**src/rtl/instruction_fetch_unit.sv**
```systemverilog
// Instruction fetch unit for the single-cycle LEGv8 CPU.
// Holds the PC, fetches one 32-bit word at a time over a req/ack handshake,
// presents it to the decoder/datapath with a valid flag, and advances the PC
// to PC+4 or to a CondAddr19 / BrAddr26 branch target once it is retired.
module instruction_fetch_unit #(
    parameter int                ADDR_W   = 64,
    parameter logic [ADDR_W-1:0] RESET_PC = '0
) (
    input  logic              clk,
    input  logic              reset,

    // instruction memory handshake
    output logic              imem_req,
    output logic [ADDR_W-1:0] imem_addr,
    input  logic              imem_ack,
    input  logic [31:0]       imem_rdata,

    // decoder / datapath side
    output logic [31:0]       instruction,
    output logic              instr_valid,
    input  logic              instr_ready,
    input  logic              BrTaken,
    input  logic              UncondBr,
    output logic [ADDR_W-1:0] pc
);

    typedef enum logic {
        FETCH = 1'b0,
        ISSUE = 1'b1
    } state_t;

    state_t            state_q, state_d;
    logic [ADDR_W-1:0] pc_q, pc_d;
    logic [31:0]       instr_q, instr_d;

    // Set by every reset edge and cleared by the first edge without reset.
    // It keeps imem_req and instr_valid low for the cycle following a reset
    // edge while both outputs stay purely registered (no path from reset).
    logic              rst_hold_q;

    logic [ADDR_W-1:0] br26_off;
    logic [ADDR_W-1:0] br19_off;
    logic [ADDR_W-1:0] next_pc;

    // Word offsets of the two branch formats, sign-extended to the PC width
    // and scaled by 4 (two zero bits appended).
    assign br26_off = {{(ADDR_W-28){instr_q[25]}}, instr_q[25:0], 2'b00};
    assign br19_off = {{(ADDR_W-21){instr_q[23]}}, instr_q[23:5], 2'b00};

    // Next-PC selection; UncondBr only matters when BrTaken is set, so an
    // undefined UncondBr on a fall-through instruction cannot leak in.
    always_comb begin
        next_pc = pc_q + ADDR_W'(4);
        if (BrTaken) begin
            if (UncondBr) begin
                next_pc = pc_q + br26_off;
            end else begin
                next_pc = pc_q + br19_off;
            end
        end
    end

    // State, PC and instruction registers with synchronous reset.
    always_ff @(posedge clk) begin
        if (reset) begin
            state_q    <= FETCH;
            pc_q       <= RESET_PC;
            instr_q    <= 32'h0;
            rst_hold_q <= 1'b1;
        end else begin
            state_q    <= state_d;
            pc_q       <= pc_d;
            instr_q    <= instr_d;
            rst_hold_q <= 1'b0;
        end
    end

    // Next-state logic and registered-state output decode.
    always_comb begin
        state_d     = state_q;
        pc_d        = pc_q;
        instr_d     = instr_q;
        imem_req    = 1'b0;
        instr_valid = 1'b0;

        case (state_q)
            FETCH: begin
                // No request is outstanding in the cycle after reset, so an
                // ack seen then belongs to nothing and is dropped.
                if (!rst_hold_q) begin
                    imem_req = 1'b1;
                    if (imem_ack) begin
                        instr_d = imem_rdata;
                        state_d = ISSUE;
                    end
                end
            end
            ISSUE: begin
                instr_valid = !rst_hold_q;
                if (instr_ready) begin
                    pc_d    = next_pc;
                    state_d = FETCH;
                end
            end
            default: begin
                state_d = FETCH;
            end
        endcase
    end

    assign imem_addr   = pc_q;
    assign pc          = pc_q;
    assign instruction = instr_q;

endmodule

```
**config.mk**
```make
export PLATFORM = asap7
export DESIGN_NAME = instruction_fetch_unit
export DESIGN_NICKNAME = d
export VERILOG_FILES = /design/src/rtl/instruction_fetch_unit.sv
export SDC_FILE = /design/constraint.sdc
export NUM_CORES = 1
export LEC_CHECK = 0
export ABC_AREA = 0
export BUFFER_PORTS_ARGS = -buffer_cell BUFx3_ASAP7_75t_R
export CAP_MARGIN = 20
export CORE_MARGIN = 1
export CORE_UTILIZATION = 55
export CORNER = WC
export CTS_CLUSTER_DIAMETER = 20
export DETAILED_ROUTE_END_ITERATION = 16
export PLACE_DENSITY = 0.8
export SLEW_MARGIN = 10
export SYNTH_ARGS = -nofsm -noshare
export SYNTH_HDL_FRONTEND = slang
export SYNTH_SLANG_ARGS = --single-unit
```
**constraint.sdc**
```tcl
# times in ps, capacitances in fF
create_clock -name clk -period 1150 [get_ports clk]
set_clock_uncertainty 5 [all_clocks]
set_input_delay 115 -clock clk [delete_from_list [all_inputs] [get_ports clk]]
set_output_delay 115 -clock clk [all_outputs]
set_load 3 [all_outputs]
```
# Word level (Yosys, flattened, before mapping)
# Cells that the tools add are included.
dict set report classes {
  bitwise 2
  reduce_logical 3
  n_addsub 3
  n_mux 10
}
# op count
set op_table {}
lappend op_table {{64-bit adder} 2}
lappend op_table {{64-bit 2-to-1 mux} 2}
lappend op_table {{64-bit by 3-bit adder with 64-bit output, second input constant} 1}
lappend op_table {{1-bit 2-to-1 mux} 7}
lappend op_table {{3-bit AND reduction} 1}
lappend op_table {{1-bit NOT} 2}
lappend op_table {{1-bit one-hot mux with 2 select lines} 1}
lappend op_table {{2-bit AND reduction} 1}
lappend op_table {{1-bit zero test} 1}
dict set report word_totals {
  word_cells 22
  in_bits 38
  register_bits 98
  out_inout_bits 162
}

# Longest topological paths before layout
# Gate-level depths: netlist of the first run.
dict set report logic_depth {
  depth_word 3
  ltp_mapped 18
  mapped_depth_nobuf 15
}

# Worst setup path before layout of the first run
# Ideal clock, no wire load.
dict set report synth_path {
  path_type {input to register}
  startpoint {input port UncondBr}
  endpoint {register pc_q[58], in the netlist imem_addr[58]}
  cell_stages 18
  n_path_buf 3
  arrival_ps 780.8
  path_slack_ps 335.9
  setup_ps 28.3
  required_time_ps 1116.7
  cell_sequence {BUFx6f BUFx12f AND2x4 AO21x1 AO21x1 BUFx6f FAx1 INVx1 MAJx2 AOI21x1 AO221x1 AO211x2 AO221x1 AO21x1 AO22x1 XNOR2x2 AOI21x1 OA21x2}
}
dict set report synth_via {
  elab_chain_cells 2
}
# item line
set synth_rtl {}
lappend synth_rtl {{start, declared} 23} ;# input logic UncondBr,
lappend synth_rtl {{64-bit 2-to-1 mux} 55} ;# if (UncondBr) begin
lappend synth_rtl {{64-bit 2-to-1 mux} 54} ;# if (BrTaken) begin
lappend synth_rtl {{end signal, assigned} 72} ;# pc_q <= pc_d;
lappend synth_rtl {{end, declared} 33} ;# logic [ADDR_W-1:0] pc_q, pc_d;
# No other way between the ends.
# A chain may end at the register's enable or synchronous reset.

# Worst setup path after layout of the first run
dict set report layout_path {
  startpoint {input port BrTaken}
  endpoint {register pc_q[63], in the netlist imem_addr[63]}
}
dict set report layout_via {
  elab_chain_cells 1
}
# item line
set layout_rtl {}
lappend layout_rtl {{start, declared} 22} ;# input logic BrTaken,
lappend layout_rtl {{64-bit 2-to-1 mux} 54}
# No other way between the ends.

==> key figures, run 1 <==
Power
  • Standby leakage power: between 2000 and 2500 nW
  • Peak supply drop: just over 0.8 mV
  • PD cells: 1300 nW/µm²

Setup path
  • Maximum fanout along the worst path: 55
  • Critical-path cell list: BUFx3 > INVx1 > AOI211x1 > BUFx5 > AO32x1 > AND4x1 > AND2x2 > AO222x2 > AO21x1 > AO31x2 > XNOR2x1 > OR3x1 > AND3x2
  • Critical path arrival: 922 ps
  • Critical path class: input pin to register
  • WP data required: approximately 1200 ps
  • CP max-delay cell: AOI211x1
  • Crit path launch type: input pin
  • CP peak stage delay: between 100 and 150 ps
  • Setup crit end kind: register

Synthesis
  • Top post-synthesis cells by area: DFFHQNx1 19%, BUFx2 8.8%, AO21x1 7.5%, XNOR2x2 6.7%, AND2x2 5.8%
  • Mapped Cells: 1324
  • Synth top area share: 0.193
  • YS warnings: 1
  • Post-Syn Area: 145 µm²
  • Async SR Flop Fraction: 0
  • Mapped Avg Cell Area: 0.109 µm²
  • Yosys reg bits: 96
  • Biggest area consumer among synthesized cells: DFFHQNx1
  • Top FF cell, synth: DFFHQNx1
  • Distinct cells, synth: 45
  • Sequential area share after synthesis: 0.193

STA
  • Relative slew margins: 0.145
  • RSZ-0062 raised after global routing: false
  • Period minus WS final: 847 ps
  • Final slew viol count: 0
  • Setup TNS: 0 ps
  • FMAX: approximately 1.2 GHz
  • Final setup viols: 0
  • Final Hold Vio Count: 0
  • Worst hold slack: approximately 26 ps
  • Period utilization: 0.736
  • Slew of the pin with the lowest slew margin: around 270 ps

Global routing
  • Global-route wire length before repair: approximately 5400 µm
  • Vias in the first global route: between 10000 and 15000
  • Largest net degree at the start of global routing: 56
  • Global route total overflow: 0
  • Overall routing resource usage: 0.125

Placement
  • HPWL after DPL: 2760 µm
  • Routability cong.: about 0.64
  • Port Buf Inserts: between 150 and 200

Clocking
  • CTS root buf: BUFx4
  • Clock H-tree levels: 3
  • # clock sinks: 96
  • CTS hold repair buffers: 0
  • Resized cells post-CTS: 0
  • CTS tree: done
  • Number of CTS-inserted buffers: 9
  • Max clock buf depth: 2
  • Clock transition at path regs: 48 ps
  • Clock Latency Late Sink: around 100 ps
  • Post-CTS setup buffers: 0

Routing
  • Vias after detailed routing: ~12000
  • Antenna-violating nets left: 0
  • DRT Wirelength: ~3500 µm
  • Pre-antenna DRT Iters: 6
  • Drt via density: about 8.2
  • Detail Route M3 WL: 1620 µm
  • M2 WL: ~1300 µm
  • WL/cell: about 2.4 µm
  • M4 wire length: about 540 µm
  • Number of remaining DRC errors: 0
  • Initial DRC Count: ~340

Die
  • Std-Cell Rows: 59
  • Die Span Y: about 18 µm
  • DIE AREA: between 300 and 400 µm²
  • I/O Pins: 200
  • Initial Utilization: 0.562
  • Die W: 18.2 µm
  • Area of the core: roughly 260 µm²

Finish
  • Ant. Diodes: 0
  • Layout area overhead: 6.86%
  • Most common cell after layout, fill and taps aside: BUFx3
  • Layout cell share with drive strength beyond 1: 0.399
  • Most frequent cells in the layout: 197 x BUFx3, 134 x INVx1, 124 x AO21x1
  • Final #Nets: ~1400

Job
  • Max cap viols: 0

Outcome
  • Outcome: completed

Hold path
  • Worst Hold Class: input pin to register
-- worst max-delay path: cells and delay by family --
| family | cells | cell delay [ps] |
|---|---|---|
| buf+inv | 3 | 240 |
| xor+xnor | 1 | 36 |
| compound gates | 5 | 328 |
| simple gates | 4 | 169 |
-- Yosys cell counts, types with 5 or more instances --
cell      number
BUFx2        175
INVx1        135
AO21x1       124
AND2x2        96
DFFHQNx1      96
NAND2x1       87
AND3x1        85
OA211x2       69
XNOR2x2       61
OR3x1         51
OAI21x1       49
AND4x1        41
OA21x2        33
NOR2x1        29
AOI21x1       26
OR2x2         21
AO32x1        17
MAJx2         14
OR5x1         11
OR4x1         10
AND5x1         9
AO211x2        8
AO221x1        8
OAI22x1        7
XNOR2x1        7
XOR2x2         7
AO22x1         6
AOI211x1       5
-- flip-flops by register name, summed over array words and instances (netlist names) --
| name | flops |
|---|---|
| imem_addr | 62 |
| rst_hold_q | 1 |
| state_q | 1 |
| instruction | 32 |
-- final timing paths --
| kind | start | end | slack (ps) | cells past startpoint |
|---|---|---|---|---|
| worst min-delay path | reset | rst_hold_q | 26 | 1 |
| worst max-delay path | BrTaken | imem_addr[63] | 303 | 13 |
| worst min register to register | imem_addr[26] | imem_addr[26] | 104 | 2 |
| worst max register to register | instruction[23] | imem_addr[54] | 304 | 12 |
-- layout make-up --
cell class,count,area [µm²]
Fill cell,1404,103
Tie cell,4,0.175
Sequential cell,96,28.0
Clock inverter,6,1.27
Timing Repair Buffer,205,17.9
Multi-Input combinational cell,906,96.7
Inverter,136,6.02
Clock buffer,10,1.36
Tap cell,118,3.44
-- stage by stage --
stage	area [µm²]	utilization	power, W	setup WS [ps]	instances
3_3_place_gp	152	0.590	0.000150	233	1465
2_1_floorplan	145	-	0.000141	336	1327
6_report	155	0.600	0.000201	303	1481
3_5_place_dp	152	0.590	0.000150	221	1465
5_1_grt	155	0.600	0.000206	286	1481
4_1_cts	155	0.600	0.000200	330	1481
-- routing by layer --
metal,part of all wire,track usage
M2,0.36,0.303
M3,0.46,0.236
M4,0.15,0.0489
M5,0.029,0.0267
M6,0.0014,0
M7,0,0
-- report_power, final --
part	total (W)	switching, W	leakage, nW	internal, W
combinational	0.0000616	0.0000318	2130	0.0000277
sequential	0.0000857	0.00000401	250	0.0000814
clock	0.0000538	0.0000325	36.4	0.0000212
-- cell families after synthesis --
| kind of cell | Yosys count | synth area share |
|---|---|---|
| xor+xnor | 75 | 0.0837 |
| fa+ha+maj | 15 | 0.0141 |
| flops | 96 | 0.193 |
| compound gates | 367 | 0.285 |
| other cells | 1 | 0.000302 |
| simple gates | 449 | 0.284 |
| buf+inv | 321 | 0.139 |
Note: power is estimated with default switching activity, not from simulation.
==> run 2, diff against run 1 <==
Settings changed: CORE_UTILIZATION 55 to 53.
Clock period 1150 ps to 716 ps, I/O delays scaled along.
==> key figures, run 2 (synthesis gave the netlist of run 1 again) <==
Outcome
  • Outcome: finished, violations left
  • Failing checks: negative setup slack

Hold path
  • Worst Hold Class: input pin to register

Job
  • Max cap viols: 0

Setup path
  • Setup crit end kind: register
  • Critical path class: register to register
  • Crit path launch type: register
  • WP data required: about 800 ps
  • Maximum fanout along the worst path: 3
  • Critical path arrival: 795 ps

Clocking
  • CTS root buf: BUFx4
  • CTS tree: done
  • Number of CTS-inserted buffers: 9
  • # clock sinks: 96
  • Max clock buf depth: 2
  • Clock transition at path regs: about 49 ps
  • Clock H-tree levels: 3
  • Clock Latency Late Sink: 103 ps

Die
  • Std-Cell Rows: 60
  • Initial Utilization: 0.543
  • DIE AREA: ~340 µm²
  • I/O Pins: 200
  • Die W: between 15 and 20 µm
  • Area of the core: ~270 µm²
  • Die Span Y: 18.5 µm

STA
  • RSZ-0062 raised after global routing: true
  • Final WS setup: -2.53 ps
  • Period utilization: 1.00
  • Final slew viol count: 0
  • Relative slew margins: 0.429
  • Final Hold Vio Count: 0
  • Final setup viols: 4
  • FMAX: 1.39 GHz
  • Slew of the pin with the lowest slew margin: around 180 ps
  • Period minus WS final: approximately 700 ps

Placement
  • Routability cong.: approximately 0.63
  • HPWL after DPL: roughly 3000 µm
  • Port Buf Inserts: 195
  • Worst slack at placement: -36.9 ps

Global routing
  • Global-route wire length before repair: 5740 µm
  • Vias in the first global route: approximately 11000
  • Largest net degree at the start of global routing: 75
  • Global route total overflow: 0
  • Overall routing resource usage: 0.127

Finish
  • Most frequent cells in the layout: 216 x BUFx3, 147 x BUFx2, 134 x INVx1
  • Max reg flops: just over 60
  • Final #Nets: 1573
  • Most common cell after layout, fill and taps aside: BUFx3
  • Ant. Diodes: 0
  • Layout cell share with drive strength beyond 1: 0.468
  • Layout area overhead: 17.0%

Power
  • PD cells: between 2000 and 2500 nW/µm²
  • Standby leakage power: about 2800 nW
  • Total chip power: roughly 0.00035 W
  • Peak supply drop: 1.32 mV

Routing
  • Vias after detailed routing: approximately 13000
  • Antenna-violating nets left: 0
  • Detail Route M3 WL: roughly 1800 µm
  • M2 WL: ~1300 µm
  • Pre-antenna DRT Iters: 4
  • Drt via density: 7.81
  • Initial DRC Count: 282
  • M4 wire length: around 570 µm
  • Number of remaining DRC errors: 0
  • DRT Wirelength: 3780 µm
  • WL/cell: approximately 2.3 µm
[run 2: through the flow]
stage / utilization / hold WS (ps) / TNS (ps) / instance area, µm² / cells
6_report: 0.636 / 6.49 / -3.28 / 170 / 1659
5_1_grt: 0.636 / 0.214 / -168 / 170 / 1659
4_1_cts: 0.630 / 4.32 / 0 / 168 / 1646
3_5_place_dp: 0.619 / 96.0 / -622 / 165 / 1625
3_3_place_gp: 0.619 / 96.8 / -376 / 165 / 1625
2_1_floorplan: - / 50.6 / -106 / 145 / 1327
[run 2: where the power goes]
part	internal, W	switching [W]
combinational	0.0000528	0.0000552
sequential	0.000131	0.00000544
clock	0.0000500	0.0000483
total	0.000233	0.000109
[run 2: layout make-up]
class | count | area (µm²)
Sequential cell | 96 | 28.0
Tie cell | 4 | 0.175
Tap cell | 120 | 3.50
Multi-Input combinational cell | 907 | 96.9
Timing Repair Buffer | 380 | 32.4
Clock inverter | 2 | 0.437
Fill cell | 1379 | 97.2
Inverter | 136 | 6.02
Clock buffer | 14 | 2.23
[run 2: path summary, 6_finish.rpt]
check                       from               to  slack (ps)  cells after the start
setup / recovery  instruction[0]    imem_addr[54]          -3                     16
hold / removal    imem_rdata[28]  instruction[28]           6                      2
setup reg to reg  instruction[0]    imem_addr[54]          -3                     16
hold reg to reg    imem_addr[63]    imem_addr[63]         102                      2
[run 2: metal layers]
layer,GRT usage,vias up,share of wire
M1,-,4909,-
M2,0.303,6867,0.35
M3,0.252,1059,0.48
M4,0.0434,122,0.15
M5,0.0218,2,0.021
M6,0,0,0
M7,0,-,0
[run 2: worst max-delay path, cell delays in order (launching register included)]
cell      delay, ps
DFFHQNx1         94
AND2x4           33
AO21x1           25
AO21x1           38
FAx1             30
INVx1            28
MAJx2            39
AOI21x1          20
AO221x1          58
BUFx3            34
AO32x1           52
OR3x1            48
NAND2x1          33
OA21x2           44
XNOR2x2          56
OAI21x1          19
AND3x1           41
[run 2: repair_timing]
item / in CTS / in global routing
endpoints found under the setup margin: 4 / 14
hold endpoints to repair: 1 / 10
pin swaps: 7 / 6
setup buffers: 4 / 0
gates resized for setup: 0 / 4
gates cloned: 0 / 1
hold buffers: 1 / 10
==> run 3, diff against run 2 <==
Settings changed: CTS_BUF_LIST set to BUFx16f_ASAP7_75t_R.
==> key figures, run 3 (synthesis gave the netlist of run 1 again) <==
Outcome
  • Outcome: finished, violations left
  • Failing checks: negative setup slack

Finish
  • Most frequent cells in the layout: 217 x BUFx3, 140 x BUFx2, 134 x INVx1
  • Most common cell after layout, fill and taps aside: BUFx3
  • Ant. Diodes: 0
  • Layout area overhead: 17.6%
  • Non-Filler Instances: ~1700
  • Max reg flops: 62
  • Layout fillers: 1358
  • Layout cell share with drive strength beyond 1: 0.467
  • Final #Nets: 1566

Die
  • Die Span Y: approximately 19 µm
  • Std-Cell Rows: 60
  • DIE AREA: around 340 µm²
  • Area of the core: between 200 and 300 µm²
  • Initial Utilization: 0.543
  • I/O Pins: 200
  • Die W: between 15 and 20 µm

Routing
  • Detail Route M3 WL: approximately 1800 µm
  • Drt via density: 7.91
  • M4 wire length: 587 µm
  • Pre-antenna DRT Iters: 4
  • DRT Wirelength: between 3000 and 4000 µm
  • Vias after detailed routing: 13100
  • Antenna-violating nets left: 0
  • M2 WL: roughly 1300 µm
  • Initial DRC Count: 310
  • WL/cell: about 2.3 µm
  • Number of remaining DRC errors: 0

Clocking
  • Max clock buf depth: 2
  • # clock sinks: 96
  • CTS root buf: BUFx16f
  • Clock transition at path regs: approximately 19 ps
  • Number of CTS-inserted buffers: 9
  • CTS tree: done
  • Clock H-tree levels: 3
  • Clock Latency Late Sink: 69 ps

STA
  • Final setup viols: 2
  • Period utilization: 1.01
  • Slew of the pin with the lowest slew margin: 188 ps
  • Final Hold Vio Count: 0
  • FMAX: about 1.4 GHz
  • Final WS setup: -3.90 ps
  • Relative slew margins: 0.411
  • Final slew viol count: 0
  • RSZ-0062 raised after global routing: true
  • Period minus WS final: approximately 720 ps

Global routing
  • Global-route wire length before repair: around 5800 µm
  • Global route total overflow: 0
  • Overall routing resource usage: 0.129
  • Largest net degree at the start of global routing: 75
  • Vias in the first global route: approximately 11000

Setup path
  • R2R Path Start: instruction[0]
  • WP data required: roughly 770 ps
  • Critical-path cell list: AND2x4 > AO21x1 > AO21x1 > FAx1 > INVx1 > MAJx2 > AOI21x1 > AO221x1 > BUFx3 > AO32x1 > OR3x1 > NAND2x1 > OA21x2 > XNOR2x2 > OR3x1 > AND3x1
  • Worst r2r dst: imem_addr[54]
  • CP max-delay cell: DFFHQNx1
  • Crit path launch type: register
  • Critical path class: register to register
  • Setup crit end kind: register
  • CP peak stage delay: 85 ps
  • Worst R2R Setup Slack: -4 ps
  • R2r worst-path depth: 16
  • Critical path arrival: approximately 780 ps
  • Maximum fanout along the worst path: 3

Power
  • Peak supply drop: about 1.5 mV
  • PD cells: roughly 2300 nW/µm²
  • Total chip power: 0.000389 W
  • Standby leakage power: between 2000 and 3000 nW

Hold path
  • Min-delay src: reset
  • Worst Hold Class: input pin to register
  • Hold Path Depth: 1
  • Hold path endpoint: rst_hold_q

Job
  • Max cap viols: 0

Placement
  • HPWL after DPL: roughly 3000 µm
  • Routability cong.: approximately 0.63
  • Port Buf Inserts: 195
  • Dpl cells: approximately 1600
## run 3: cell count changes in the layout (fill, tap and decap cells not counted), sizes merged
cell and delta:
AOI21 -1, INV +3, BUF -9
## run 3: stage by stage
stage,TNS [ps],hold WS [ps],instance area (µm²),util,worst slack (ps)
6_report,-5.61,24.9,171,0.639,-3.90
5_1_grt,-115,23.3,171,0.639,-20.4
4_1_cts,0,21.9,170,0.636,1.70
3_5_place_dp,-622,96.0,165,0.619,-36.9
3_3_place_gp,-376,96.8,165,0.619,-29.4
2_1_floorplan,-106,50.6,145,-,-40.0
## run 3: critical path: cells and delay by family (launching register included)
family                     cells  cell delay (ps)
AOI/OAI and AO/OA              6              239
buffers and inverters          2               64
DFF                            1               85
xor gates and xnor gates       1               56
and+or+nand+nor                5              191
adders and majority gates      2               71
## run 3: final cells by class
| class | instances | area (µm²) | share of cell area |
|---|---|---|---|
| sequential | 96 | 28.0 | 0.164 |
| timing repair buffer | 374 | 31.9 | 0.187 |
| multi-input combinational | 906 | 96.8 | 0.567 |
| tap | 120 | 3.50 | 0.0205 |
| inverter | 136 | 6.02 | 0.0353 |
| clock inverter | 5 | 0.612 | 0.00359 |
| clock buffer | 11 | 3.53 | 0.0207 |
| tie | 4 | 0.175 | 0.00103 |
## run 3: layer usage
layer  share of wire  track usage  vias up
M1                 -            -     4893
M2              0.34        0.304     6928
M3              0.48        0.256     1125
M4              0.15       0.0434      119
M5             0.022       0.0230        0
M6                 0            0        0
M7                 0            0        -
## run 3: worst max-delay path by stage
stage | slack [ps] | end | start
2_1_floorplan | -40 | imem_addr[58] | UncondBr
3_3_place_gp | -29 | imem_addr[58] | UncondBr
3_5_place_dp | -37 | imem_addr[58] | UncondBr
4_1_cts | 2 | imem_addr[58] | instruction[0]
5_1_grt | -20 | imem_addr[62] | instruction[0]
6_report | -4 | imem_addr[54] | instruction[0]
## run 3: power by group
part / internal (W) / switching, W / total, W
logic: 0.0000523 / 0.0000552 / 0.000110
registers: 0.000133 / 0.00000544 / 0.000138
clock network: 0.0000848 / 0.0000554 / 0.000140
## run 3: timing repair
action | in CTS | in global routing
setup buffers | 5 | 4
endpoints found under the setup margin | 3 | 13
pin swaps | 6 | 10
hold buffers | 0 | 0
gates resized for setup | 0 | 5
